This run uses the IHP SG13G2 PDK with a modified .lib file. The gates' delay, capacitance and power values were changed, so the results differ from those of the original IHP SG13G2. The other PDK files (.lef, .gds, wire RC) are unchanged.

===== src/rtl/apb_seq_pkg.sv =====
// rtl/apb_seq_pkg.sv - shared types and constants for the APB table sequencer
package apb_seq_pkg;

    typedef enum logic [2:0] {
        ST_IDLE    = 3'd0,
        ST_FETCH_C = 3'd1,
        ST_FETCH_D = 3'd2,
        ST_LOAD    = 3'd3,
        ST_SETUP   = 3'd4,
        ST_ACCESS  = 3'd5,
        ST_FIN     = 3'd6
    } state_e;

    // Command-word flag positions, as offsets above the address field (bit AW + offset)
    localparam int CMD_LAST_OFS  = 3;
    localparam int CMD_WRITE_OFS = 2;
    localparam int CMD_CHECK_OFS = 1;

    localparam int CNT_W = 16;

    // Increment that sticks at all-ones instead of wrapping
    function automatic logic [CNT_W-1:0] sat_inc(input logic [CNT_W-1:0] v);
        return (v == {CNT_W{1'b1}}) ? v : v + CNT_W'(1);
    endfunction

endpackage


===== src/rtl/apb_table_sequencer_if.sv =====
// rtl/apb_table_sequencer_if.sv - APB bus bundle with master/slave views
interface apb_table_sequencer_if #(
    parameter int AW = 32,
    parameter int DW = 32
) ();
    logic [AW-1:0] PADDR;
    logic          PWRITE;
    logic [DW-1:0] PWDATA;
    logic          PSEL;
    logic          PENABLE;
    logic [DW-1:0] PRDATA;
    logic          PREADY;
    logic          PSLVERR;

    modport master (
        output PADDR, PWRITE, PWDATA, PSEL, PENABLE,
        input  PRDATA, PREADY, PSLVERR
    );

    modport slave (
        input  PADDR, PWRITE, PWDATA, PSEL, PENABLE,
        output PRDATA, PREADY, PSLVERR
    );
endinterface


===== src/rtl/apb_seq_watchdog.sv =====
// rtl/apb_seq_watchdog.sv - ACCESS-phase cycle counter flagging the TIMEOUT-th wait cycle
module apb_seq_watchdog #(
    parameter int TIMEOUT = 16
) (
    input  logic clk_i,
    input  logic rst_n_i,
    input  logic load_i,
    input  logic en_i,
    output logic expired_o
);
    localparam int CW = $clog2(TIMEOUT + 1);

    logic [CW-1:0] cnt_q, cnt_d;

    // cnt_q = ACCESS cycles already spent; expiry marks the cycle that is number TIMEOUT
    assign expired_o = en_i && (cnt_q == CW'(TIMEOUT - 1));

    // Cleared in SETUP so every transfer gets a fresh budget
    always_comb begin
        cnt_d = cnt_q;
        if (load_i) begin
            cnt_d = '0;
        end else if (en_i && !expired_o) begin
            cnt_d = cnt_q + CW'(1);
        end
    end

    // Counter register
    always_ff @(posedge clk_i or negedge rst_n_i) begin
        if (!rst_n_i) begin
            cnt_q <= '0;
        end else begin
            cnt_q <= cnt_d;
        end
    end
endmodule


===== src/rtl/apb_table_sequencer.sv =====
// rtl/apb_table_sequencer.sv - walks a {cmd,data} table and issues one APB transfer per entry
module apb_table_sequencer
    import apb_seq_pkg::*;
#(
    parameter int AW        = 32,
    parameter int DW        = 32,
    parameter int TBL_DEPTH = 256,
    parameter int TIMEOUT   = 16,
    parameter bit ABORT_ERR = 1'b0
) (
    input  logic                         PCLK,
    input  logic                         PRESETn,
    input  logic                         start,
    output logic                         busy,
    output logic                         done,
    output logic                         tbl_rd,
    output logic [$clog2(TBL_DEPTH)-1:0] tbl_addr,
    input  logic [AW+3:0]                tbl_rdata,
    apb_table_sequencer_if.master        apb,
    output logic [CNT_W-1:0]             xfer_cnt,
    output logic [CNT_W-1:0]             err_cnt,
    output logic [CNT_W-1:0]             mism_cnt
);
    localparam int PW = $clog2(TBL_DEPTH);
    localparam logic [PW-1:0] PTR_LAST = PW'(TBL_DEPTH - 2);

    localparam int B_LAST  = AW + CMD_LAST_OFS;
    localparam int B_WRITE = AW + CMD_WRITE_OFS;
    localparam int B_CHECK = AW + CMD_CHECK_OFS;

    state_e          state_q, state_d;
    logic [PW-1:0]   ptr_q, ptr_d;
    logic [AW+3:0]   cmd_q, cmd_d;
    logic [DW-1:0]   data_q, data_d;
    logic [AW-1:0]   paddr_q, paddr_d;
    logic            pwrite_q, pwrite_d;
    logic [DW-1:0]   pwdata_q, pwdata_d;
    logic [CNT_W-1:0] xfer_q, xfer_d;
    logic [CNT_W-1:0] err_q, err_d;
    logic [CNT_W-1:0] mism_q, mism_d;
    logic            expired;
    logic            step_err;

    apb_seq_watchdog #(.TIMEOUT(TIMEOUT)) u_watchdog (
        .clk_i     (PCLK),
        .rst_n_i   (PRESETn),
        .load_i    (state_q == ST_SETUP),
        .en_i      (state_q == ST_ACCESS),
        .expired_o (expired)
    );

    // Strobes decoded straight from state so an async reset clears them in the same instant
    always_comb begin
        tbl_rd      = 1'b0;
        tbl_addr    = '0;
        apb.PSEL    = 1'b0;
        apb.PENABLE = 1'b0;
        busy        = 1'b0;
        done        = 1'b0;
        case (state_q)
            ST_FETCH_C: begin
                tbl_rd   = 1'b1;
                tbl_addr = ptr_q;
                busy     = 1'b1;
            end
            ST_FETCH_D: begin
                tbl_rd   = 1'b1;
                tbl_addr = ptr_q + PW'(1);
                busy     = 1'b1;
            end
            ST_LOAD: busy = 1'b1;
            ST_SETUP: begin
                apb.PSEL = 1'b1;
                busy     = 1'b1;
            end
            ST_ACCESS: begin
                apb.PSEL    = 1'b1;
                apb.PENABLE = 1'b1;
                busy        = 1'b1;
            end
            ST_FIN: done = 1'b1;
            default: ;
        endcase
    end

    assign apb.PADDR  = paddr_q;
    assign apb.PWRITE = pwrite_q;
    assign apb.PWDATA = pwdata_q;
    assign xfer_cnt   = xfer_q;
    assign err_cnt    = err_q;
    assign mism_cnt   = mism_q;

    // Next-state: fetch two words, load the bus registers, run SETUP/ACCESS, then advance or finish
    always_comb begin
        state_d  = state_q;
        ptr_d    = ptr_q;
        cmd_d    = cmd_q;
        data_d   = data_q;
        paddr_d  = paddr_q;
        pwrite_d = pwrite_q;
        pwdata_d = pwdata_q;
        xfer_d   = xfer_q;
        err_d    = err_q;
        mism_d   = mism_q;
        step_err = 1'b0;
        case (state_q)
            ST_IDLE: begin
                if (start) begin
                    state_d = ST_FETCH_C;
                    ptr_d   = '0;
                    xfer_d  = '0;
                    err_d   = '0;
                    mism_d  = '0;
                end
            end
            ST_FETCH_C: state_d = ST_FETCH_D;
            ST_FETCH_D: begin
                cmd_d   = tbl_rdata;
                state_d = ST_LOAD;
            end
            ST_LOAD: begin
                data_d   = tbl_rdata[DW-1:0];
                paddr_d  = cmd_q[AW-1:0];
                pwrite_d = cmd_q[B_WRITE];
                pwdata_d = cmd_q[B_WRITE] ? tbl_rdata[DW-1:0] : '0;
                state_d  = ST_SETUP;
            end
            ST_SETUP: state_d = ST_ACCESS;
            ST_ACCESS: begin
                if (apb.PREADY || expired) begin
                    if (apb.PREADY) begin
                        xfer_d = sat_inc(xfer_q);
                        if (apb.PSLVERR) begin
                            step_err = 1'b1;
                            err_d    = sat_inc(err_q);
                        end else if (!cmd_q[B_WRITE] && cmd_q[B_CHECK] &&
                                     (apb.PRDATA != data_q)) begin
                            mism_d = sat_inc(mism_q);
                        end
                    end else begin
                        step_err = 1'b1;
                        err_d    = sat_inc(err_q);
                    end
                    if (cmd_q[B_LAST] || (ptr_q == PTR_LAST) || (step_err && ABORT_ERR)) begin
                        state_d = ST_FIN;
                    end else begin
                        ptr_d   = ptr_q + PW'(2);
                        state_d = ST_FETCH_C;
                    end
                end
            end
            ST_FIN: state_d = ST_IDLE;
            default: state_d = ST_IDLE;
        endcase
    end

    // State, table pointer, latched entry, bus registers and counters
    always_ff @(posedge PCLK or negedge PRESETn) begin
        if (!PRESETn) begin
            state_q  <= ST_IDLE;
            ptr_q    <= '0;
            cmd_q    <= '0;
            data_q   <= '0;
            paddr_q  <= '0;
            pwrite_q <= 1'b0;
            pwdata_q <= '0;
            xfer_q   <= '0;
            err_q    <= '0;
            mism_q   <= '0;
        end else begin
            state_q  <= state_d;
            ptr_q    <= ptr_d;
            cmd_q    <= cmd_d;
            data_q   <= data_d;
            paddr_q  <= paddr_d;
            pwrite_q <= pwrite_d;
            pwdata_q <= pwdata_d;
            xfer_q   <= xfer_d;
            err_q    <= err_d;
            mism_q   <= mism_d;
        end
    end
endmodule

===== src/flat_wrapper.sv =====
// flat-port wrapper written by rule: the top's interface ports become plain ports
module apb_table_sequencer_flat import apb_seq_pkg::*;
#(
    parameter int AW        = 32,
    parameter int DW        = 32,
    parameter int TBL_DEPTH = 256,
    parameter int TIMEOUT   = 16,
    parameter bit ABORT_ERR = 1'b0
)
  (PCLK, PRESETn, start, busy, done, tbl_rd, tbl_addr, tbl_rdata, xfer_cnt, err_cnt, mism_cnt, apb_PADDR, apb_PWRITE, apb_PWDATA, apb_PSEL, apb_PENABLE, apb_PRDATA, apb_PREADY, apb_PSLVERR);
  apb_table_sequencer_if #(.AW(AW), .DW(DW)) apb_i ();
  input  logic PCLK;
  input  logic PRESETn;
  input  logic start;
  output logic busy;
  output logic done;
  output logic tbl_rd;
  output logic [$clog2(TBL_DEPTH)-1:0] tbl_addr;
  input  logic [AW+3:0] tbl_rdata;
  output logic [CNT_W-1:0] xfer_cnt;
  output logic [CNT_W-1:0] err_cnt;
  output logic [CNT_W-1:0] mism_cnt;
  output wire logic [$bits(apb_i.PADDR)-1:0] apb_PADDR;
  output wire logic [$bits(apb_i.PWRITE)-1:0] apb_PWRITE;
  output wire logic [$bits(apb_i.PWDATA)-1:0] apb_PWDATA;
  output wire logic [$bits(apb_i.PSEL)-1:0] apb_PSEL;
  output wire logic [$bits(apb_i.PENABLE)-1:0] apb_PENABLE;
  input wire logic [$bits(apb_i.PRDATA)-1:0] apb_PRDATA;
  input wire logic [$bits(apb_i.PREADY)-1:0] apb_PREADY;
  input wire logic [$bits(apb_i.PSLVERR)-1:0] apb_PSLVERR;
  assign apb_PADDR = apb_i.PADDR;
  assign apb_PWRITE = apb_i.PWRITE;
  assign apb_PWDATA = apb_i.PWDATA;
  assign apb_PSEL = apb_i.PSEL;
  assign apb_PENABLE = apb_i.PENABLE;
  assign apb_i.PRDATA = apb_PRDATA;
  assign apb_i.PREADY = apb_PREADY;
  assign apb_i.PSLVERR = apb_PSLVERR;
  apb_table_sequencer #(.AW(AW), .DW(DW), .TBL_DEPTH(TBL_DEPTH), .TIMEOUT(TIMEOUT), .ABORT_ERR(ABORT_ERR)) u_core (.PCLK(PCLK), .PRESETn(PRESETn), .start(start), .busy(busy), .done(done), .tbl_rd(tbl_rd), .tbl_addr(tbl_addr), .tbl_rdata(tbl_rdata), .apb(apb_i), .xfer_cnt(xfer_cnt), .err_cnt(err_cnt), .mism_cnt(mism_cnt));
endmodule

===== config.mk =====
export PLATFORM = ihp-sg13g2
export DESIGN_NAME = apb_table_sequencer_flat
export DESIGN_NICKNAME = d
export VERILOG_FILES = /design/src/rtl/apb_seq_pkg.sv /design/src/rtl/apb_table_sequencer_if.sv /design/src/rtl/apb_seq_watchdog.sv /design/src/rtl/apb_table_sequencer.sv /design/src/flat_wrapper.sv
export SDC_FILE = /design/constraint.sdc
export NUM_CORES = 1
export LEC_CHECK = 0
export ABC_CLOCK_PERIOD_IN_PS = 4200
export BUFFER_PORTS_ARGS = -buffer_cell sg13g2_buf_2
export CORE_UTILIZATION = 25
export CTS_CLUSTER_DIAMETER = 150
export DETAILED_ROUTE_END_ITERATION = 8
export HOLD_SLACK_MARGIN = 0.12
export LIB_FILES = /design/modified/sg13g2_stdcell_typ_1p20V_25C.lib
export SYNTH_ARGS = -nofsm -noshare
export SYNTH_HDL_FRONTEND = slang
export SYNTH_SLANG_ARGS = --single-unit

===== constraint.sdc =====
create_clock -name PCLK -period 4.2 [get_ports PCLK]
set_input_delay 0.42 -clock PCLK [delete_from_list [all_inputs] [get_ports PCLK]]
set_output_delay 0.42 -clock PCLK [all_outputs]
set_load 0.02 [all_outputs]

===== ihp-sg13g2_excerpts/config.mk =====
# Some lines of ihp-sg13g2/config.mk
# A value set with ?= is a default, which the design's own settings replace.
export DONT_USE_CELLS += \
sg13g2_lgcp_1 \
sg13g2_sighold \
sg13g2_slgcp_1 \
sg13g2_dfrbp_2
export MIN_ROUTING_LAYER    ?= Metal2
export MAX_ROUTING_LAYER    ?= Metal5

===== ihp-sg13g2_excerpts/tech.lef =====
# Some lines of ihp-sg13g2/lef/sg13g2_tech.lef
LAYER Metal1
  TYPE ROUTING ;
  DIRECTION HORIZONTAL ;
  PITCH 0.42 ;
  WIDTH 0.16 ;
END Metal1
LAYER Metal2
  TYPE ROUTING ;
  DIRECTION VERTICAL ;
  PITCH 0.48 ;
  WIDTH 0.20 ;
END Metal2
LAYER Metal3
  TYPE ROUTING ;
  DIRECTION HORIZONTAL ;
  PITCH 0.42 ;
  WIDTH 0.20 ;
END Metal3
LAYER Metal4
  TYPE ROUTING ;
  DIRECTION VERTICAL ;
  PITCH 0.48 ;
  WIDTH 0.20 ;
END Metal4
LAYER Metal5
  TYPE ROUTING ;
  DIRECTION HORIZONTAL ;
  PITCH 0.42 ;
  WIDTH 0.20 ;
END Metal5
# Some lines of ihp-sg13g2/lef/sg13g2_stdcell.lef
SITE CoreSite
  CLASS CORE ;
  SIZE 0.48 BY 3.78 ;
END CoreSite

===== ihp-sg13g2_excerpts/setRC.tcl =====
# Some lines of ihp-sg13g2/setRC.tcl
# Resistance in kohm and capacitance in pF, per um of wire. Final timing uses extracted values instead.
set_layer_rc -layer Metal2 -resistance 2.53519E-03 -capacitance 1.69121E-04
set_layer_rc -layer Metal3 -resistance 1.54329E-03 -capacitance 1.82832E-04
set_layer_rc -layer Metal4 -resistance 6.31424E-04 -capacitance 1.66454E-04
set_layer_rc -layer Metal5 -resistance 6.84051E-04 -capacitance 8.57431E-05
set_wire_rc -signal -resistance 2.07259E-03 -capacitance 1.73072E-04
set_wire_rc -clock -resistance 2.48603E-03 -capacitance 1.44812E-04

===== ihp-sg13g2_excerpts/modified/cells.lib =====
/* Modified .lib (not the original IHP SG13G2 values) */
/* An excerpt, not the whole library; the values are the modified ones that the flow read. It holds,
   for a selection of cell families, the type with the most instances after synthesis of the first
   run. It also covers part of the worst setup path after layout of the first run. Some of that
   path's arcs have their delay table, with only the index points near the path's slews and loads.
   Further tables are examples, with their first few index points only. Everything else is left out.
   */
/* /design/modified/sg13g2_stdcell_typ_1p20V_25C.lib (modified) */
library (sg13g2_stdcell_typ_1p20V_25C) {
  delay_model : table_lookup;
  capacitive_load_unit (1,pf);
  leakage_power_unit : "1pW";
  time_unit : "1ns";
  voltage_unit : "1V";
  nom_voltage : 1.2;
  power_lut_template (POWER_7x7ds1) {
    variable_1 : input_transition_time;
    variable_2 : total_output_net_capacitance;
  }
  lu_table_template (TIMING_DELAY_7x7ds1) {
    variable_1 : input_net_transition;
    variable_2 : total_output_net_capacitance;
  }
  power_lut_template (passive_POWER_7x1ds1) {
    variable_1 : input_transition_time;
  }
  cell (sg13g2_a21oi_1) {
    area : 9.072;
    cell_leakage_power : 62.9624;
    pin (Y) {
      direction : "output";
      function : "!((A1*A2)+B1)";
      timing () {
        related_pin : "A1";
        timing_sense : negative_unate;
        timing_type : combinational;
        cell_rise (TIMING_DELAY_7x7ds1) {
          index_1 ("0.0186, 0.0966, 0.174");
          index_2 ("0.001, 0.0234");
          values ( \
            "0.0450338, 0.171555", \
            "0.0697419, 0.202716", \
            "0.0832671, 0.228914" \
          );
        }
      }
    }
    pin (A1) {
      direction : "input";
      capacitance : 0.00394824;
    }
    pin (A2) {
      direction : "input";
      capacitance : 0.00399483;
    }
    pin (B1) {
      direction : "input";
      capacitance : 0.00377056;
    }
  }
  cell (sg13g2_and2_1) {
    area : 9.072;
    cell_leakage_power : 57.7962;
    pin (X) {
      direction : "output";
      function : "(A*B)";
      timing () {
        related_pin : "A";
        timing_sense : positive_unate;
        timing_type : combinational;
        cell_rise (TIMING_DELAY_7x7ds1) {
          index_1 ("0.0186, 0.0966");
          index_2 ("0.001, 0.0234");
          values ( \
            "0.0669605, 0.136433", \
            "0.0994721, 0.169927" \
          );
        }
      }
    }
    pin (A) {
      direction : "input";
      capacitance : 0.00287309;
    }
    pin (B) {
      direction : "input";
      capacitance : 0.00286582;
    }
  }
  cell (sg13g2_buf_1) {
    area : 7.2576;
    cell_leakage_power : 52.9522;
    pin (X) {
      direction : "output";
      function : "A";
      timing () {
        related_pin : "A";
        timing_sense : positive_unate;
        timing_type : combinational;
        cell_rise (TIMING_DELAY_7x7ds1) {
          index_1 ("0.0966, 0.174");
          index_2 ("0.039, 0.0648");
          values ( \
            "0.163944, 0.224986", \
            "0.182192, 0.243337" \
          );
        }
        cell_fall (TIMING_DELAY_7x7ds1) {
          index_1 ("0.0186, 0.0966");
          index_2 ("0.0234, 0.039, 0.0648");
          values ( \
            "0.0917073, 0.121358, 0.170143", \
            "0.120816, 0.150522, 0.199346" \
          );
        }
      }
    }
    pin (A) {
      direction : "input";
      capacitance : 0.00233129;
    }
  }
  cell (sg13g2_dfrbpq_1) {
    area : 48.9888;
    cell_leakage_power : 285.889;
    pin (Q) {
      direction : "output";
      function : "IQ";
      timing () {
        related_pin : "CLK";
        timing_sense : non_unate;
        timing_type : rising_edge;
        cell_fall (TIMING_DELAY_7x7ds1) {
          index_1 ("0.0186, 0.0966");
          index_2 ("0.039, 0.0648");
          values ( \
            "0.377783, 0.466331", \
            "0.436485, 0.524987" \
          );
        }
      }
    }
    pin (CLK) {
      direction : "input";
      capacitance : 0.00282507;
      internal_power () {
        rise_power (passive_POWER_7x1ds1) {
          index_1 ("0.0186, 0.0966, 0.174");
          values ( \
            "0.0163493, 0.0157775, 0.0158166" \
          );
        }
      }
    }
    pin (D) {
      direction : "input";
      capacitance : 0.00144801;
    }
    pin (RESET_B) {
      direction : "input";
      capacitance : 0.00518839;
    }
    ff (IQ,IQN) {
      clear : "RESET_B'";
      clocked_on : "CLK";
      next_state : "D";
    }
  }
  cell (sg13g2_inv_1) {
    area : 5.4432;
    cell_leakage_power : 27.0914;
    pin (Y) {
      direction : "output";
      function : "!(A)";
    }
    pin (A) {
      direction : "input";
      capacitance : 0.00255203;
    }
  }
  cell (sg13g2_inv_2) {
    area : 7.2576;
    pin (Y) {
      direction : "output";
      function : "!(A)";
      timing () {
        related_pin : "A";
        timing_sense : negative_unate;
        timing_type : combinational;
        cell_rise (TIMING_DELAY_7x7ds1) {
          index_1 ("0.0966, 0.174, 0.3294");
          index_2 ("0.001, 0.0468");
          values ( \
            "0.0440992, 0.165998", \
            "0.0541377, 0.209738", \
            "0.0661213, 0.277834" \
          );
        }
      }
    }
    pin (A) {
      direction : "input";
      capacitance : 0.00505064;
    }
  }
  cell (sg13g2_mux2_1) {
    area : 18.144;
    cell_leakage_power : 182.291;
    pin (X) {
      direction : "output";
      function : "(!S*A0)+(S*A1)";
      timing () {
        related_pin : "A0";
        timing_sense : positive_unate;
        timing_type : combinational;
        cell_rise (TIMING_DELAY_7x7ds1) {
          index_1 ("0.0186, 0.0966, 0.174");
          index_2 ("0.001, 0.0234");
          values ( \
            "0.112756, 0.213546", \
            "0.163441, 0.264706", \
            "0.197932, 0.300472" \
          );
        }
      }
      internal_power () {
        related_pin : "S";
        rise_power (POWER_7x7ds1) {
          index_1 ("0.0186, 0.0966");
          index_2 ("0.001, 0.0234, 0.039");
          values ( \
            "0.0185166, 0.019293, 0.0193491", \
            "0.0183303, 0.0190673, 0.0191865" \
          );
        }
      }
    }
    pin (A0) {
      direction : "input";
      capacitance : 0.00333666;
    }
    pin (A1) {
      direction : "input";
      capacitance : 0.00346153;
    }
    pin (S) {
      direction : "input";
      capacitance : 0.00606037;
    }
  }
  cell (sg13g2_nand2_1) {
    area : 7.2576;
    cell_leakage_power : 34.9356;
    pin (Y) {
      direction : "output";
      function : "!(A*B)";
      timing () {
        related_pin : "B";
        timing_sense : negative_unate;
        timing_type : combinational;
        cell_fall (TIMING_DELAY_7x7ds1) {
          index_1 ("0.0966, 0.174, 0.3294");
          index_2 ("0.001, 0.0234");
          values ( \
            "0.0495464, 0.137", \
            "0.0613961, 0.162978", \
            "0.0766365, 0.205496" \
          );
        }
      }
    }
    pin (A) {
      direction : "input";
      capacitance : 0.00380943;
    }
    pin (B) {
      direction : "input";
      capacitance : 0.00393112;
    }
  }
  cell (sg13g2_nand2b_1) {
    area : 9.072;
    pin (Y) {
      direction : "output";
      function : "!(!A_N*B)";
      timing () {
        related_pin : "A_N";
        timing_sense : positive_unate;
        timing_type : combinational;
        cell_fall (TIMING_DELAY_7x7ds1) {
          index_1 ("0.174, 0.3294");
          index_2 ("0.0234, 0.039, 0.0648");
          values ( \
            "0.175766, 0.229081, 0.317017", \
            "0.199757, 0.253276, 0.341306" \
          );
        }
      }
    }
    pin (A_N) {
      direction : "input";
      capacitance : 0.00295968;
    }
    pin (B) {
      direction : "input";
      capacitance : 0.00399349;
    }
  }
  cell (sg13g2_nor2_1) {
    area : 7.2576;
    cell_leakage_power : 67.168;
    pin (Y) {
      direction : "output";
      function : "!(A+B)";
      timing () {
        related_pin : "A";
        timing_sense : negative_unate;
        timing_type : combinational;
        cell_rise (TIMING_DELAY_7x7ds1) {
          index_1 ("0.0186, 0.0966, 0.174");
          index_2 ("0.001, 0.0234, 0.039");
          values ( \
            "0.0578881, 0.238625, 0.36252", \
            "0.0905426, 0.281575, 0.405887", \
            "0.108286, 0.31905, 0.444948" \
          );
        }
      }
    }
    pin (A) {
      direction : "input";
      capacitance : 0.00383126;
    }
    pin (B) {
      direction : "input";
      capacitance : 0.00367802;
    }
  }
  cell (sg13g2_o21ai_1) {
    area : 9.072;
    cell_leakage_power : 46.8568;
    pin (Y) {
      direction : "output";
      function : "!((A1+A2)*B1)";
      timing () {
        related_pin : "A1";
        timing_sense : negative_unate;
        timing_type : combinational;
        cell_rise (TIMING_DELAY_7x7ds1) {
          index_1 ("0.0186, 0.0966");
          index_2 ("0.001, 0.0234");
          values ( \
            "0.0681783, 0.2281", \
            "0.0972553, 0.261153" \
          );
        }
      }
      internal_power () {
        related_pin : "B1";
        rise_power (POWER_7x7ds1) {
          index_1 ("0.0186, 0.0966");
          index_2 ("0.001, 0.0234, 0.039");
          values ( \
            "0.00257195, 0.00335189, 0.00334031", \
            "0.00233903, 0.00299344, 0.00305262" \
          );
        }
      }
    }
    pin (A1) {
      direction : "input";
      capacitance : 0.00370871;
    }
    pin (A2) {
      direction : "input";
      capacitance : 0.00367466;
    }
    pin (B1) {
      direction : "input";
      capacitance : 0.00353059;
    }
  }
  cell (sg13g2_or4_1) {
    area : 14.5152;
    cell_leakage_power : 63.2956;
    pin (X) {
      direction : "output";
      function : "(A+B+C+D)";
      timing () {
        related_pin : "A";
        timing_sense : positive_unate;
        timing_type : combinational;
        cell_rise (TIMING_DELAY_7x7ds1) {
          index_1 ("0.0186, 0.0966, 0.174");
          index_2 ("0.001, 0.0234");
          values ( \
            "0.0614705, 0.124844", \
            "0.100673, 0.163907", \
            "0.127763, 0.192121" \
          );
        }
      }
    }
    pin (A) {
      direction : "input";
      capacitance : 0.00297603;
    }
    pin (B) {
      direction : "input";
      capacitance : 0.00287172;
    }
    pin (C) {
      direction : "input";
      capacitance : 0.00283405;
    }
    pin (D) {
      direction : "input";
      capacitance : 0.00273963;
    }
  }
  cell (sg13g2_xnor2_1) {
    area : 14.5152;
    cell_leakage_power : 105.174;
    pin (Y) {
      direction : "output";
      function : "!(A^B)";
      timing () {
        related_pin : "A";
        timing_sense : non_unate;
        timing_type : combinational;
        cell_rise (TIMING_DELAY_7x7ds1) {
          index_1 ("0.0186, 0.0966, 0.174");
          index_2 ("0.001, 0.0234, 0.039");
          values ( \
            "0.0815942, 0.279622, 0.414521", \
            "0.122907, 0.327875, 0.463319", \
            "0.148571, 0.369551, 0.506165" \
          );
        }
      }
    }
    pin (A) {
      direction : "input";
      capacitance : 0.00567801;
    }
    pin (B) {
      direction : "input";
      capacitance : 0.00513919;
    }
  }
}

# results with the modified .lib
Use of the excerpt's cells after synthesis of the first run --
Instances and area:
- dfrbpq_1 | number 195, area of all instances 9552.8 µm²
- nand2_1 | number 112, area of all instances 812.9 µm²
- mux2_1 | number 106, area of all instances 1923.3 µm²
- o21ai_1 | number 92, area of all instances 834.6 µm²
- buf_1 | number 50, area of all instances 362.9 µm²
- a21oi_1 | number 39, area of all instances 353.8 µm²
- xnor2_1 | number 37, area of all instances 537.1 µm²
- inv_1 | number 34, area of all instances 185.1 µm²
- nor2_1 | number 26, area of all instances 188.7 µm²
- and2_1 | number 15, area of all instances 136.1 µm²
- nand2b_1 | number 4, area of all instances 36.3 µm²
- or4_1 | number 1, area of all instances 14.5 µm²
- inv_2 | number 1, area of all instances 7.3 µm²
- types not in the excerpt (21) | number 147, area of all instances 1734.0 µm²
- all cells | number 859, area of all instances 16679.2 µm²

Cell delays on the worst setup path of the routed design of the first run --
Extracted parasitics: loads include the wires, and delays are computed at the effective capacitance, not at the whole load.
Launch: path type register to output, clock arrival at the launching flip-flop 0.3110 ns
Arcs:
- dfrbpq_1 | timing arc CLK->Q, transitions rise->fall, wire delay to the input 0.0000 ns, slew at the input 0.0268 ns, load capacitance 0.0426 pF, arc delay 0.3959 ns, output arrival 0.7069 ns
- nand2b_1 | timing arc A_N->Y, transitions fall->fall, wire delay to the input 0.0003 ns, slew at the input 0.2096 ns, load capacitance 0.0456 pF, arc delay 0.2569 ns, output arrival 0.9640 ns
- inv_2 | timing arc A->Y, transitions fall->rise, wire delay to the input 0.0005 ns, slew at the input 0.2233 ns, load capacitance 0.0181 pF, arc delay 0.1227 ns, output arrival 1.0872 ns
- nand2_1 | timing arc B->Y, transitions rise->fall, wire delay to the input 0.0001 ns, slew at the input 0.1007 ns, load capacitance 0.0107 pF, arc delay 0.0883 ns, output arrival 1.1756 ns
- buf_1 | timing arc A->X, transitions fall->fall, wire delay to the input 0.0000 ns, slew at the input 0.0724 ns, load capacitance 0.0624 pF, arc delay 0.1840 ns, output arrival 1.3597 ns
- inv_4 | timing arc A->Y, transitions fall->rise, wire delay to the input 0.0010 ns, slew at the input 0.1676 ns, load capacitance 0.0460 pF, arc delay 0.1248 ns, output arrival 1.4855 ns
- buf_1 | timing arc A->X, transitions rise->rise, wire delay to the input 0.0004 ns, slew at the input 0.1047 ns, load capacitance 0.0466 pF, arc delay 0.1833 ns, output arrival 1.6691 ns
- buf_1 | timing arc A->X, transitions rise->rise, wire delay to the input 0.0004 ns, slew at the input 0.1653 ns, load capacitance 0.0450 pF, arc delay 0.1940 ns, output arrival 1.8635 ns
- buf_2 | timing arc A->X, transitions rise->rise, wire delay to the input 0.0009 ns, slew at the input 0.1604 ns, load capacitance 0.0240 pF, arc delay 0.1272 ns, output arrival 1.9915 ns
End of the path: data arrival time 1.9920 ns, required time 3.7800 ns, slack 1.7880 ns

# results with the modified .lib
==> impl_metrics.env, run 1 <==
export IMPL_status="finished, violations left"
export IMPL_violations="fanout limit"
export IMPL_seq_area_um2=9550
export IMPL_yosysMostFrequentCell="dfrbpq_1"
export IMPL_crit_start="u_core.state_q[1]$_DFFE_PN0P_"
export IMPL_cts_setup_buffers=0
export IMPL_synth_compound_area_share_pct=9.00
export IMPL_dp_cells=1079
export IMPL_syn_cell_area_um2=16700
export IMPL_vias_per_cell=6.23
export IMPL_avgSynthCellArea_um2=19.4
export IMPL_hold_violations=0
export IMPL_cts_htree_levels=5
export IMPL_yosysSeqAreaShare_pct=57.3
export IMPL_yosys_area_share_simple_pct=13.9
export IMPL_rsz0062_at_grt="no"
export IMPL_nets=1203
export IMPL_grt_pass1_wl_um=56500
export IMPL_wl_per_cell_um=33.9
export IMPL_r2r_start="u_core.state_q[1]$_DFFE_PN0P_"
export IMPL_tightest_slew_ns=0.683
export IMPL_crit_path_end_kind="output pin"
export IMPL_synth_top_flop_cell="dfrbpq_1"
export IMPL_start_util_pct=25.6
export IMPL_worst_slack_ns=1.79
export IMPL_place_gp_congestion=0.499
export IMPL_finalClockSkew_ns=0.0122
export IMPL_numCtsBuffers=49
export IMPL_power_switching_mw=1.93
export IMPL_port_buffer_count=197
export IMPL_synth_area_leader_cell="dfrbpq_1"
export IMPL_cp_start_kind="register"
export IMPL_drive_gt1_share_pct=23.3
export IMPL_ctsHoldBuffers=0
export IMPL_combPwrFrac_pct=23.1
export IMPL_clock_path_buffers=3
export IMPL_setup_viol_count_final=0
export IMPL_fillCellCount=4262
export IMPL_fin_util_pct=30.7
export IMPL_synth_cells=859
export IMPL_worstSkewPairLatency_ns=0.32
export IMPL_wl_metal3_um=16800
export IMPL_post_route_min_period_ns=2.41
export IMPL_cts_sinks=195
export IMPL_synth_comb_area_leader="simple AND/OR/NAND/NOR gates"
export IMPL_dr_pass1_iters=4
export IMPL_synth_area_leaders="dfrbpq_1 57%, mux2_1 12%, o21ai_1 5.0%, nand2_1 4.9%, xnor2_1 3.2%"
export IMPL_synthDistinctLibCells=34
export IMPL_die_w_um=293
export IMPL_path_cells="nand2b_1 -> inv_2 -> nand2_1 -> buf_1 -> inv_4 -> buf_1 -> buf_1 -> buf_2"
export IMPL_die_y_um=293
export IMPL_yosys_top_cells_count="195 x dfrbpq_1, 112 x nand2_1, 106 x mux2_1"
export IMPL_antennaDiodeCount=0
export IMPL_dr_first_iter_drc_count=449
export IMPL_powerDensity_nw_per_um2=522
export IMPL_cp_slowest_cell="dfrbpq_1"
export IMPL_area_growth_pct=20.2
export IMPL_hp_start="tbl_rdata[10]"
export IMPL_syn_num_nets=932
export IMPL_cp_common_cell="buf_1"
export IMPL_grt_max_degree=17
export IMPL_yosysTopAreaCellShare_pct=57.3
export IMPL_pwr_share_seq_pct=52.6
export IMPL_grt_usage_pct=5.79
export IMPL_taps=0
export IMPL_power_share_switching_pct=18.4
export IMPL_synth_seq_cells=195
export IMPL_hpwl_um=30100
export IMPL_max_cap_violations=0
export IMPL_core_um2=65300
export IMPL_drv_fanout=1
export IMPL_ir_drop_mv=6.48
export IMPL_multiInputGateArea_um2=6340
export IMPL_clockPowerShare_pct=24.3
export IMPL_worstPathRequired_ns=3.78
export IMPL_slew_viol_final=0
export IMPL_leakagePower_nw=2210
export IMPL_path_clk_slew_ns=0.03
export IMPL_cp_max_fo=8
export IMPL_slowest_delay_ns=0.40
export IMPL_fin_setup_tns_ns=0
export IMPL_io_pins=199
export IMPL_vias=7048
export IMPL_placed_area_um2=18500
export IMPL_fmax_mhz=415
export IMPL_cts_tree="built"
export IMPL_relSlewSlack_pct=72.7
export IMPL_critPathTopFamily="buffers and inverters"
export IMPL_whs_ns=0.303
export IMPL_instances_no_fill=1131
export IMPL_dieArea_um2=86000
export IMPL_synthMuxAreaShare_pct=11.5
export IMPL_grt_pass1_vias=7420
export IMPL_routed_wl_um=38300
export IMPL_final_period_utilization_pct=57.4
export IMPL_antenna_found_initial=0
export IMPL_critical_path_class="reg -> out"
export IMPL_wl_metal4_um=953
export IMPL_cp_buffers_inverters=6
export IMPL_ant_nets=0
export IMPL_synth_xor_area_share_pct=3.57
export IMPL_p_int_mw=8.54
export IMPL_ys_warn_count=1
export IMPL_post_cts_resized=0
export IMPL_drc=0
export IMPL_fin_area_um2=20000
export IMPL_overflow=0
export IMPL_wl_metal2_um=20600
export IMPL_num_rows=67
export IMPL_power_mw=10.5
export IMPL_cp_arrival_ns=1.99
export IMPL_hold_path_class="in -> reg"
export IMPL_pre_cts_slack_ns=1.84
export IMPL_clockRootBuffer="buf_8"
[cells in the final DEF, fill, tap and decap left out, drive strengths merged, types with 26 or more instances in the layout]
cell type / n
a21oi: 42
xnor2: 37
nand2: 112
nand3: 26
inv: 36
o21ai: 92
nor2: 28
mux2: 106
buf: 336
dfrbpq: 195
[worst register-to-register path: cells and delay by family, from the launching register on]
kind | cells | stage delay, ns
buffers and inverters | 5 | 0.75
and+or+nand+nor | 4 | 0.71
DFF | 1 | 0.40
AOI/OAI and AO/OA | 2 | 0.17
[area by class of cell]
| type | instances | area share [%] |
|---|---|---|
| clock buffer | 52 | 7.64 |
| sequential | 195 | 47.7 |
| inverter | 36 | 1.01 |
| timing repair buffer | 284 | 12.1 |
| multi-input combinational | 564 | 31.6 |
[flip-flops by register name (all words and copies together) (netlist names)]
signal	count
u_core.cmd_q	35
u_core.apb.PADDR	32
u_core.apb.PWDATA	32
u_core.data_q	32
u_core.err_cnt	16
u_core.mism_cnt	16
u_core.xfer_cnt	16
u_core.ptr_q	7
u_core.u_watchdog.cnt_q	5
u_core.state_q	3
u_core.apb.PWRITE	1
[metal layers]
metal | global-route usage (%) | part of all wire [%]
Metal5 | 0 | 0
Metal4 | 0 | 2.5
Metal3 | 9.10 | 44
Metal2 | 14.6 | 54
[cells by family after synthesis]
kind of cell           count (synthesis)
AND/OR/NAND/NOR                      260
flip-flops                           195
XOR/XNOR                              41
buffers and inverters                100
multiplexers                         106
AO/OA/AOI/OAI                        157
[power by group through the flow]
stage                     registers (mW)  clock network (mW)  logic, mW
final                               5.51                2.55       2.42
after global routing                5.57                2.66       2.59
after CTS                           5.52                2.58       2.45
after detailed placement            5.54                   0       2.44
after global placement              5.53                   0       2.41
after floorplan                     5.58                   0       1.61
[final timing paths]
| kind | slack (ns) | cells past startpoint | endpoint |
|---|---|---|---|
| worst min register to register | 0.40 | 2 | u_core.apb.PWDATA[7]$_DFFE_PN0P_ |
| worst max-delay path | 1.79 | 8 | apb_PENABLE |
| max in group asynchronous | 2.79 | 6 | u_core.apb.PWDATA[3]$_DFFE_PN0P_ |
| worst min-delay path | 0.30 | 3 | u_core.apb.PWDATA[10]$_DFFE_PN0P_ |
| min in group asynchronous | 0.44 | 1 | u_core.apb.PWDATA[28]$_DFFE_PN0P_ |
| worst max register to register | 1.99 | 11 | u_core.err_cnt[6]$_DFFE_PN0P_ |
Power figures use the tool's default switching activity.
==> run 2: changes to the inputs <==
- ABC_CLOCK_PERIOD_IN_PS: 4200 -> 2000
- clock period: 4.2 -> 2 ns (I/O delays scaled with it)
# results with the modified .lib
==> run 2 against run 1 <==
  * The run still ends with fanout limit unresolved
  * Cell count increased by 5.2%
  * Sequential cell count stayed put
  * Core utilization grew 1.2 points
==> impl_metrics.env, run 2 (synthesis results as in run 1) <==
export IMPL_fin_area_um2=20800
export IMPL_pre_cts_slack_ns=0.156
export IMPL_worstSkewPairLatency_ns=0.32
export IMPL_largest_reg_flops=35
export IMPL_slew_viol_final=0
export IMPL_dr_first_iter_drc_count=558
export IMPL_worstReg2RegEnd="u_core.err_cnt[6]$_DFFE_PN0P_"
export IMPL_worstHoldEndpoint="u_core.cmd_q[34]$_DFFE_PN0P_"
export IMPL_r2r_slack_ns=0.15
export IMPL_place_gp_congestion=0.501
export IMPL_post_route_min_period_ns=1.85
export IMPL_grt_max_degree=17
export IMPL_taps=0
export IMPL_hold_violations=0
export IMPL_power_mw=22.2
export IMPL_routed_wl_um=39500
export IMPL_critical_path_class="reg -> reg"
export IMPL_whs_ns=0.156
export IMPL_port_buffer_count=197
export IMPL_cp_arrival_ns=1.95
export IMPL_cts_tree="built"
export IMPL_overflow=0
export IMPL_mostFrequentLayoutCell="buf_2"
export IMPL_hpwl_um=30300
export IMPL_die_w_um=293
export IMPL_num_rows=67
export IMPL_cts_sinks=195
export IMPL_status="finished, violations left"
export IMPL_dr_pass1_iters=4
export IMPL_r2r_start="u_core.err_cnt[1]$_DFFE_PN0P_"
export IMPL_hp_start="tbl_rdata[34]"
export IMPL_fin_setup_tns_ns=0
export IMPL_leakagePower_nw=2190
export IMPL_area_growth_pct=24.9
export IMPL_pwr_share_seq_pct=51.9
export IMPL_die_y_um=293
export IMPL_worst_slack_ns=0.150
export IMPL_grt_pass1_wl_um=58400
export IMPL_p_int_mw=18.1
export IMPL_antenna_found_initial=0
export IMPL_setup_viol_count_final=0
export IMPL_clockRootBuffer="buf_8"
export IMPL_powerDensity_nw_per_um2=1070
export IMPL_crit_path_end_kind="register"
export IMPL_violations="fanout limit"
export IMPL_worstPathRequired_ns=2.10
export IMPL_clock_path_buffers=3
export IMPL_grt_pass1_vias=7666
export IMPL_relSlewSlack_pct=70.0
export IMPL_rsz0062_at_grt="no"
export IMPL_nets=1262
export IMPL_grt_usage_pct=6.02
export IMPL_largest_register="u_core.cmd_q"
export IMPL_drv_fanout=1
export IMPL_numCtsBuffers=49
export IMPL_final_period_utilization_pct=92.5
export IMPL_vias_per_cell=6.23
export IMPL_ant_nets=0
export IMPL_clockPowerShare_pct=24.2
export IMPL_fmax_mhz=541
export IMPL_wl_per_cell_um=33.2
export IMPL_tightest_slew_ns=0.753
export IMPL_holdPathStages=2
export IMPL_hold_path_class="in -> reg"
export IMPL_antennaDiodeCount=0
export IMPL_path_clk_slew_ns=0.03
export IMPL_combPwrFrac_pct=23.9
export IMPL_max_cap_violations=0
export IMPL_dieArea_um2=86000
export IMPL_drc=0
export IMPL_cp_max_fo=7
export IMPL_reg2reg_depth=7
export IMPL_cp_start_kind="register"
export IMPL_finalClockSkew_ns=0.00846
export IMPL_core_um2=65300
export IMPL_final_cell_mix="218 x buf_2, 195 x dfrbpq_1, 112 x nand2_1"
export IMPL_placed_area_um2=18700
export IMPL_power_switching_mw=4.10
export IMPL_vias=7417
export IMPL_cts_htree_levels=5
export IMPL_io_pins=199
export IMPL_drive_gt1_share_pct=23.8
export IMPL_ir_drop_mv=13.9
export IMPL_power_share_switching_pct=18.5
export IMPL_start_util_pct=25.6
run 2: critical path: stages (launching register included):
cell      delay, ns
dfrbpq_1       0.34
nand4_1        0.23
nor4_2         0.35
a21oi_1        0.31
buf_1          0.17
a21oi_1        0.11
o21ai_1        0.08
o21ai_1        0.05
run 2: metal layers:
layer / track usage [%] / routed length [µm]
Metal2: 15.1 / 21400
Metal3: 9.50 / 17300
Metal4: 0.0398 / 792
Metal5: 0 / 17
run 2: layout make-up:
type / instances / area (µm²)
Fill cell: 4173 / 44500
Inverter: 36 / 203
Sequential cell: 195 / 9550
Multi-Input combinational cell: 564 / 6340
Timing Repair Buffer: 343 / 3200
Clock buffer: 52 / 1530
run 2: through the flow:
stage                     std cells  util, %
after floorplan                 859        -
after global placement         1104     28.7
after detailed placement       1104     28.7
after CTS                      1190     31.9
after global routing           1190     31.9
final                          1190     31.9
run 2: worst max-delay path by stage:
stage	start	endpoint	slack, ns
6_report	u_core.err_cnt[1]$_DFFE_PN0P_	u_core.err_cnt[6]$_DFFE_PN0P_	0.15
5_1_grt	u_core.err_cnt[1]$_DFFE_PN0P_	u_core.err_cnt[12]$_DFFE_PN0P_	0.005
4_1_cts	u_core.state_q[0]$_DFFE_PN0P_	tbl_addr[4]	0.09
3_5_place_dp	u_core.err_cnt[1]$_DFFE_PN0P_	u_core.err_cnt[12]$_DFFE_PN0P_	0.16
3_3_place_gp	u_core.err_cnt[1]$_DFFE_PN0P_	u_core.err_cnt[12]$_DFFE_PN0P_	0.19
2_1_floorplan	u_core.xfer_cnt[3]$_DFFE_PN0P_	u_core.xfer_cnt[14]$_DFFE_PN0P_	0.25
run 2: what timing repair did:
item	in CTS	in global routing
hold buffers	34	0
gates resized for setup	0	1
setup buffers	0	0
setup endpoints to repair	0	7
hold endpoints to repair	34	0
run 2: power by group through the flow:
stage                     Clock, mW  Sequential [mW]  Combinational (mW)
final                          5.37             11.5                5.31
after global routing           5.64             11.6                5.68
after CTS                      5.45             11.5                5.36
after detailed placement          0             11.6                5.27
after global placement            0             11.6                5.23
after floorplan                   0             11.7                3.38
==> run 3: changes to the inputs <==
- GPL_TIMING_DRIVEN: unset -> 0
- PLACE_DENSITY_LB_ADDON: unset -> 0.05
# results with the modified .lib
==> run 3 against run 2 <==
  * The flow still finishes with violations (fanout limit)
  * Total power grew 1.4%
  * Cell area rose by 1.9%
  * Combinational power increased by 7.5%
  * Cell count grew 2.4%
  * Global-route usage increased by 1.1 points
  * Non-clock buffer count grew 29
  * Die area is the same
  * Sequential cell count did not move
  * Routed wire length is 18% higher
  * Setup slack better by 0.011 ns
  * First-iteration DRC count down 34%
  * Critical endpoint is now u_core.mism_cnt[5]$_DFFE_PN0P_
==> impl_metrics.env, run 3 (synthesis results as in run 1) <==
export IMPL_io_pins=199
export IMPL_r2r_start="u_core.mism_cnt[0]$_DFFE_PN0P_"
export IMPL_cp_slowest_cell="nand4_1"
export IMPL_leakagePower_nw=2150
export IMPL_cp_start_kind="register"
export IMPL_start_util_pct=25.6
export IMPL_combPwrFrac_pct=25.4
export IMPL_drc=0
export IMPL_routed_wl_um=46500
export IMPL_relSlewSlack_pct=69.3
export IMPL_path_clk_slew_ns=0.03
export IMPL_cts_sinks=195
export IMPL_nets=1291
export IMPL_fmax_mhz=544
export IMPL_drv_fanout=1
export IMPL_instances_no_fill=1219
export IMPL_dr_pass1_iters=4
export IMPL_ir_drop_mv=16.1
export IMPL_wl_metal4_um=370
export IMPL_max_cap_violations=0
export IMPL_grt_pass1_wl_um=66600
export IMPL_clockRootBuffer="buf_8"
export IMPL_clock_path_buffers=3
export IMPL_cp_common_cell="a21o_1"
export IMPL_vias=7306
export IMPL_dp_cells=1125
export IMPL_hold_path_class="in -> reg"
export IMPL_power_switching_mw=4.23
export IMPL_num_rows=67
export IMPL_area_growth_pct=27.3
export IMPL_holdPathStages=2
export IMPL_crit_path_end_kind="register"
export IMPL_die_w_um=293
export IMPL_tightest_slew_ns=0.769
export IMPL_core_um2=65300
export IMPL_wl_metal2_um=22300
export IMPL_cp_max_fo=6
export IMPL_hpwl_um=36800
export IMPL_die_y_um=293
export IMPL_critical_path_class="reg -> reg"
export IMPL_place_gp_congestion=0.493
export IMPL_fin_area_um2=21200
export IMPL_final_period_utilization_pct=91.9
export IMPL_fin_util_pct=32.5
export IMPL_grt_max_degree=17
export IMPL_largest_register="u_core.cmd_q"
export IMPL_grt_pass1_vias=8176
export IMPL_whs_ns=0.157
export IMPL_cts_htree_levels=5
export IMPL_worstPathRequired_ns=2.11
export IMPL_vias_per_cell=5.99
export IMPL_port_buffer_count=196
export IMPL_clockPowerShare_pct=23.8
export IMPL_worstHoldEndpoint="u_core.cmd_q[33]$_DFFE_PN0P_"
export IMPL_wl_per_cell_um=38.2
export IMPL_fin_setup_tns_ns=0
export IMPL_taps=0
export IMPL_rsz0062_at_grt="no"
export IMPL_path_cells="buf_1 -> nand4_1 -> nor3_2 -> a21o_1 -> a21o_1 -> a21oi_2 -> a22oi_1"
export IMPL_status="finished, violations left"
export IMPL_hold_violations=0
export IMPL_wl_metal3_um=23900
export IMPL_antenna_found_initial=1
export IMPL_final_cell_mix="224 x buf_2, 195 x dfrbpq_1, 111 x nand2_1"
export IMPL_cp_buffers_inverters=1
export IMPL_p_int_mw=18.3
export IMPL_slew_viol_final=0
export IMPL_slowest_delay_ns=0.33
export IMPL_pwr_share_seq_pct=50.8
export IMPL_power_share_switching_pct=18.8
export IMPL_cp_arrival_ns=1.95
export IMPL_grt_usage_pct=7.11
export IMPL_ant_nets=0
export IMPL_critPathTopFamily="compound AO/OA/AOI/OAI gates"
export IMPL_mostFrequentLayoutCell="buf_2"
export IMPL_placed_area_um2=19000
export IMPL_antennaDiodeCount=0
export IMPL_post_route_min_period_ns=1.84
export IMPL_overflow=0
export IMPL_worstSkewPairLatency_ns=0.32
export IMPL_dieArea_um2=86000
export IMPL_setup_viol_count_final=0
export IMPL_worst_slack_ns=0.161
export IMPL_hp_start="tbl_rdata[33]"
export IMPL_numCtsBuffers=49
export IMPL_worstReg2RegEnd="u_core.mism_cnt[5]$_DFFE_PN0P_"
export IMPL_cts_tree="built"
export IMPL_finalClockSkew_ns=0.00642
export IMPL_reg2reg_depth=7
export IMPL_powerDensity_nw_per_um2=1060
export IMPL_pre_cts_slack_ns=-0.226
export IMPL_power_mw=22.5
export IMPL_violations="fanout limit"
export IMPL_dr_first_iter_drc_count=371
export IMPL_r2r_slack_ns=0.16
export IMPL_drive_gt1_share_pct=25.1
export IMPL_largest_reg_flops=35
[run 3: changes by cell type in the layout (fill, tap and decap cells not counted), moves of 6 or more]
cell   delta
buf_2     +6
buf_1     +9
buf_4     +8
buf_8     +6
[run 3: how the worst max path moves through the flow]
stage | end | start | cells past startpoint | slack [ns]
global placement | u_core.err_cnt[1]$_DFFE_PN0P_ | PRESETn | 1 | -1.24
detailed placement | u_core.cmd_q[23]$_DFFE_PN0P_ | u_core.state_q[0]$_DFFE_PN0P_ | 10 | -0.23
finish | u_core.mism_cnt[5]$_DFFE_PN0P_ | u_core.mism_cnt[0]$_DFFE_PN0P_ | 7 | 0.16
CTS | u_core.apb.PADDR[21]$_DFFE_PN0P_ | u_core.state_q[2]$_DFFE_PN0P_ | 9 | 0.01
global route | u_core.ptr_q[6]$_DFFE_PN0P_ | u_core.state_q[1]$_DFFE_PN0P_ | 12 | 0.0005
floorplan | u_core.xfer_cnt[14]$_DFFE_PN0P_ | u_core.xfer_cnt[3]$_DFFE_PN0P_ | 7 | 0.25
[run 3: cell type report]
class,count,area (µm²)
fill,4278,44100
sequential,195,9550
multi-input combinational,564,6370
timing repair buffer,309,2990
clock buffer,52,1530
buffer,63,579
inverter,36,203
[run 3: timing repair]
item,4_1_cts,5_1_grt
hold endpoints to repair,42,0
endpoints found under the setup margin,91,86
pin swaps,3,2
setup buffers,5,4
gates resized for setup,14,18
hold buffers,34,0
[run 3: power by group through the flow]
stage | Sequential (mW) | Clock (mW) | Combinational, mW
6_report | 11.4 | 5.36 | 5.71
5_1_grt | 11.6 | 5.62 | 6.18
4_1_cts | 11.5 | 5.45 | 5.79
3_5_place_dp | 11.5 | 0 | 5.68
3_3_place_gp | 11.6 | 0 | 5.50
2_1_floorplan | 11.7 | 0 | 3.38
[run 3: worst register-to-register path: stages (launching register included)]
cell	delay, ns
dfrbpq_1	0.27
buf_1	0.13
nand4_1	0.33
nor3_2	0.26
a21o_1	0.18
a21o_1	0.17
a21oi_2	0.18
a22oi_1	0.10
[run 3: per-layer routing]
metal	GRT usage, %	vias up	part of all wire [%]
Metal2	15.2	3403	48
Metal1	-	3849	-
Metal3	13.3	54	51
Metal5	0	-	0
Metal4	0.0746	0	0.79
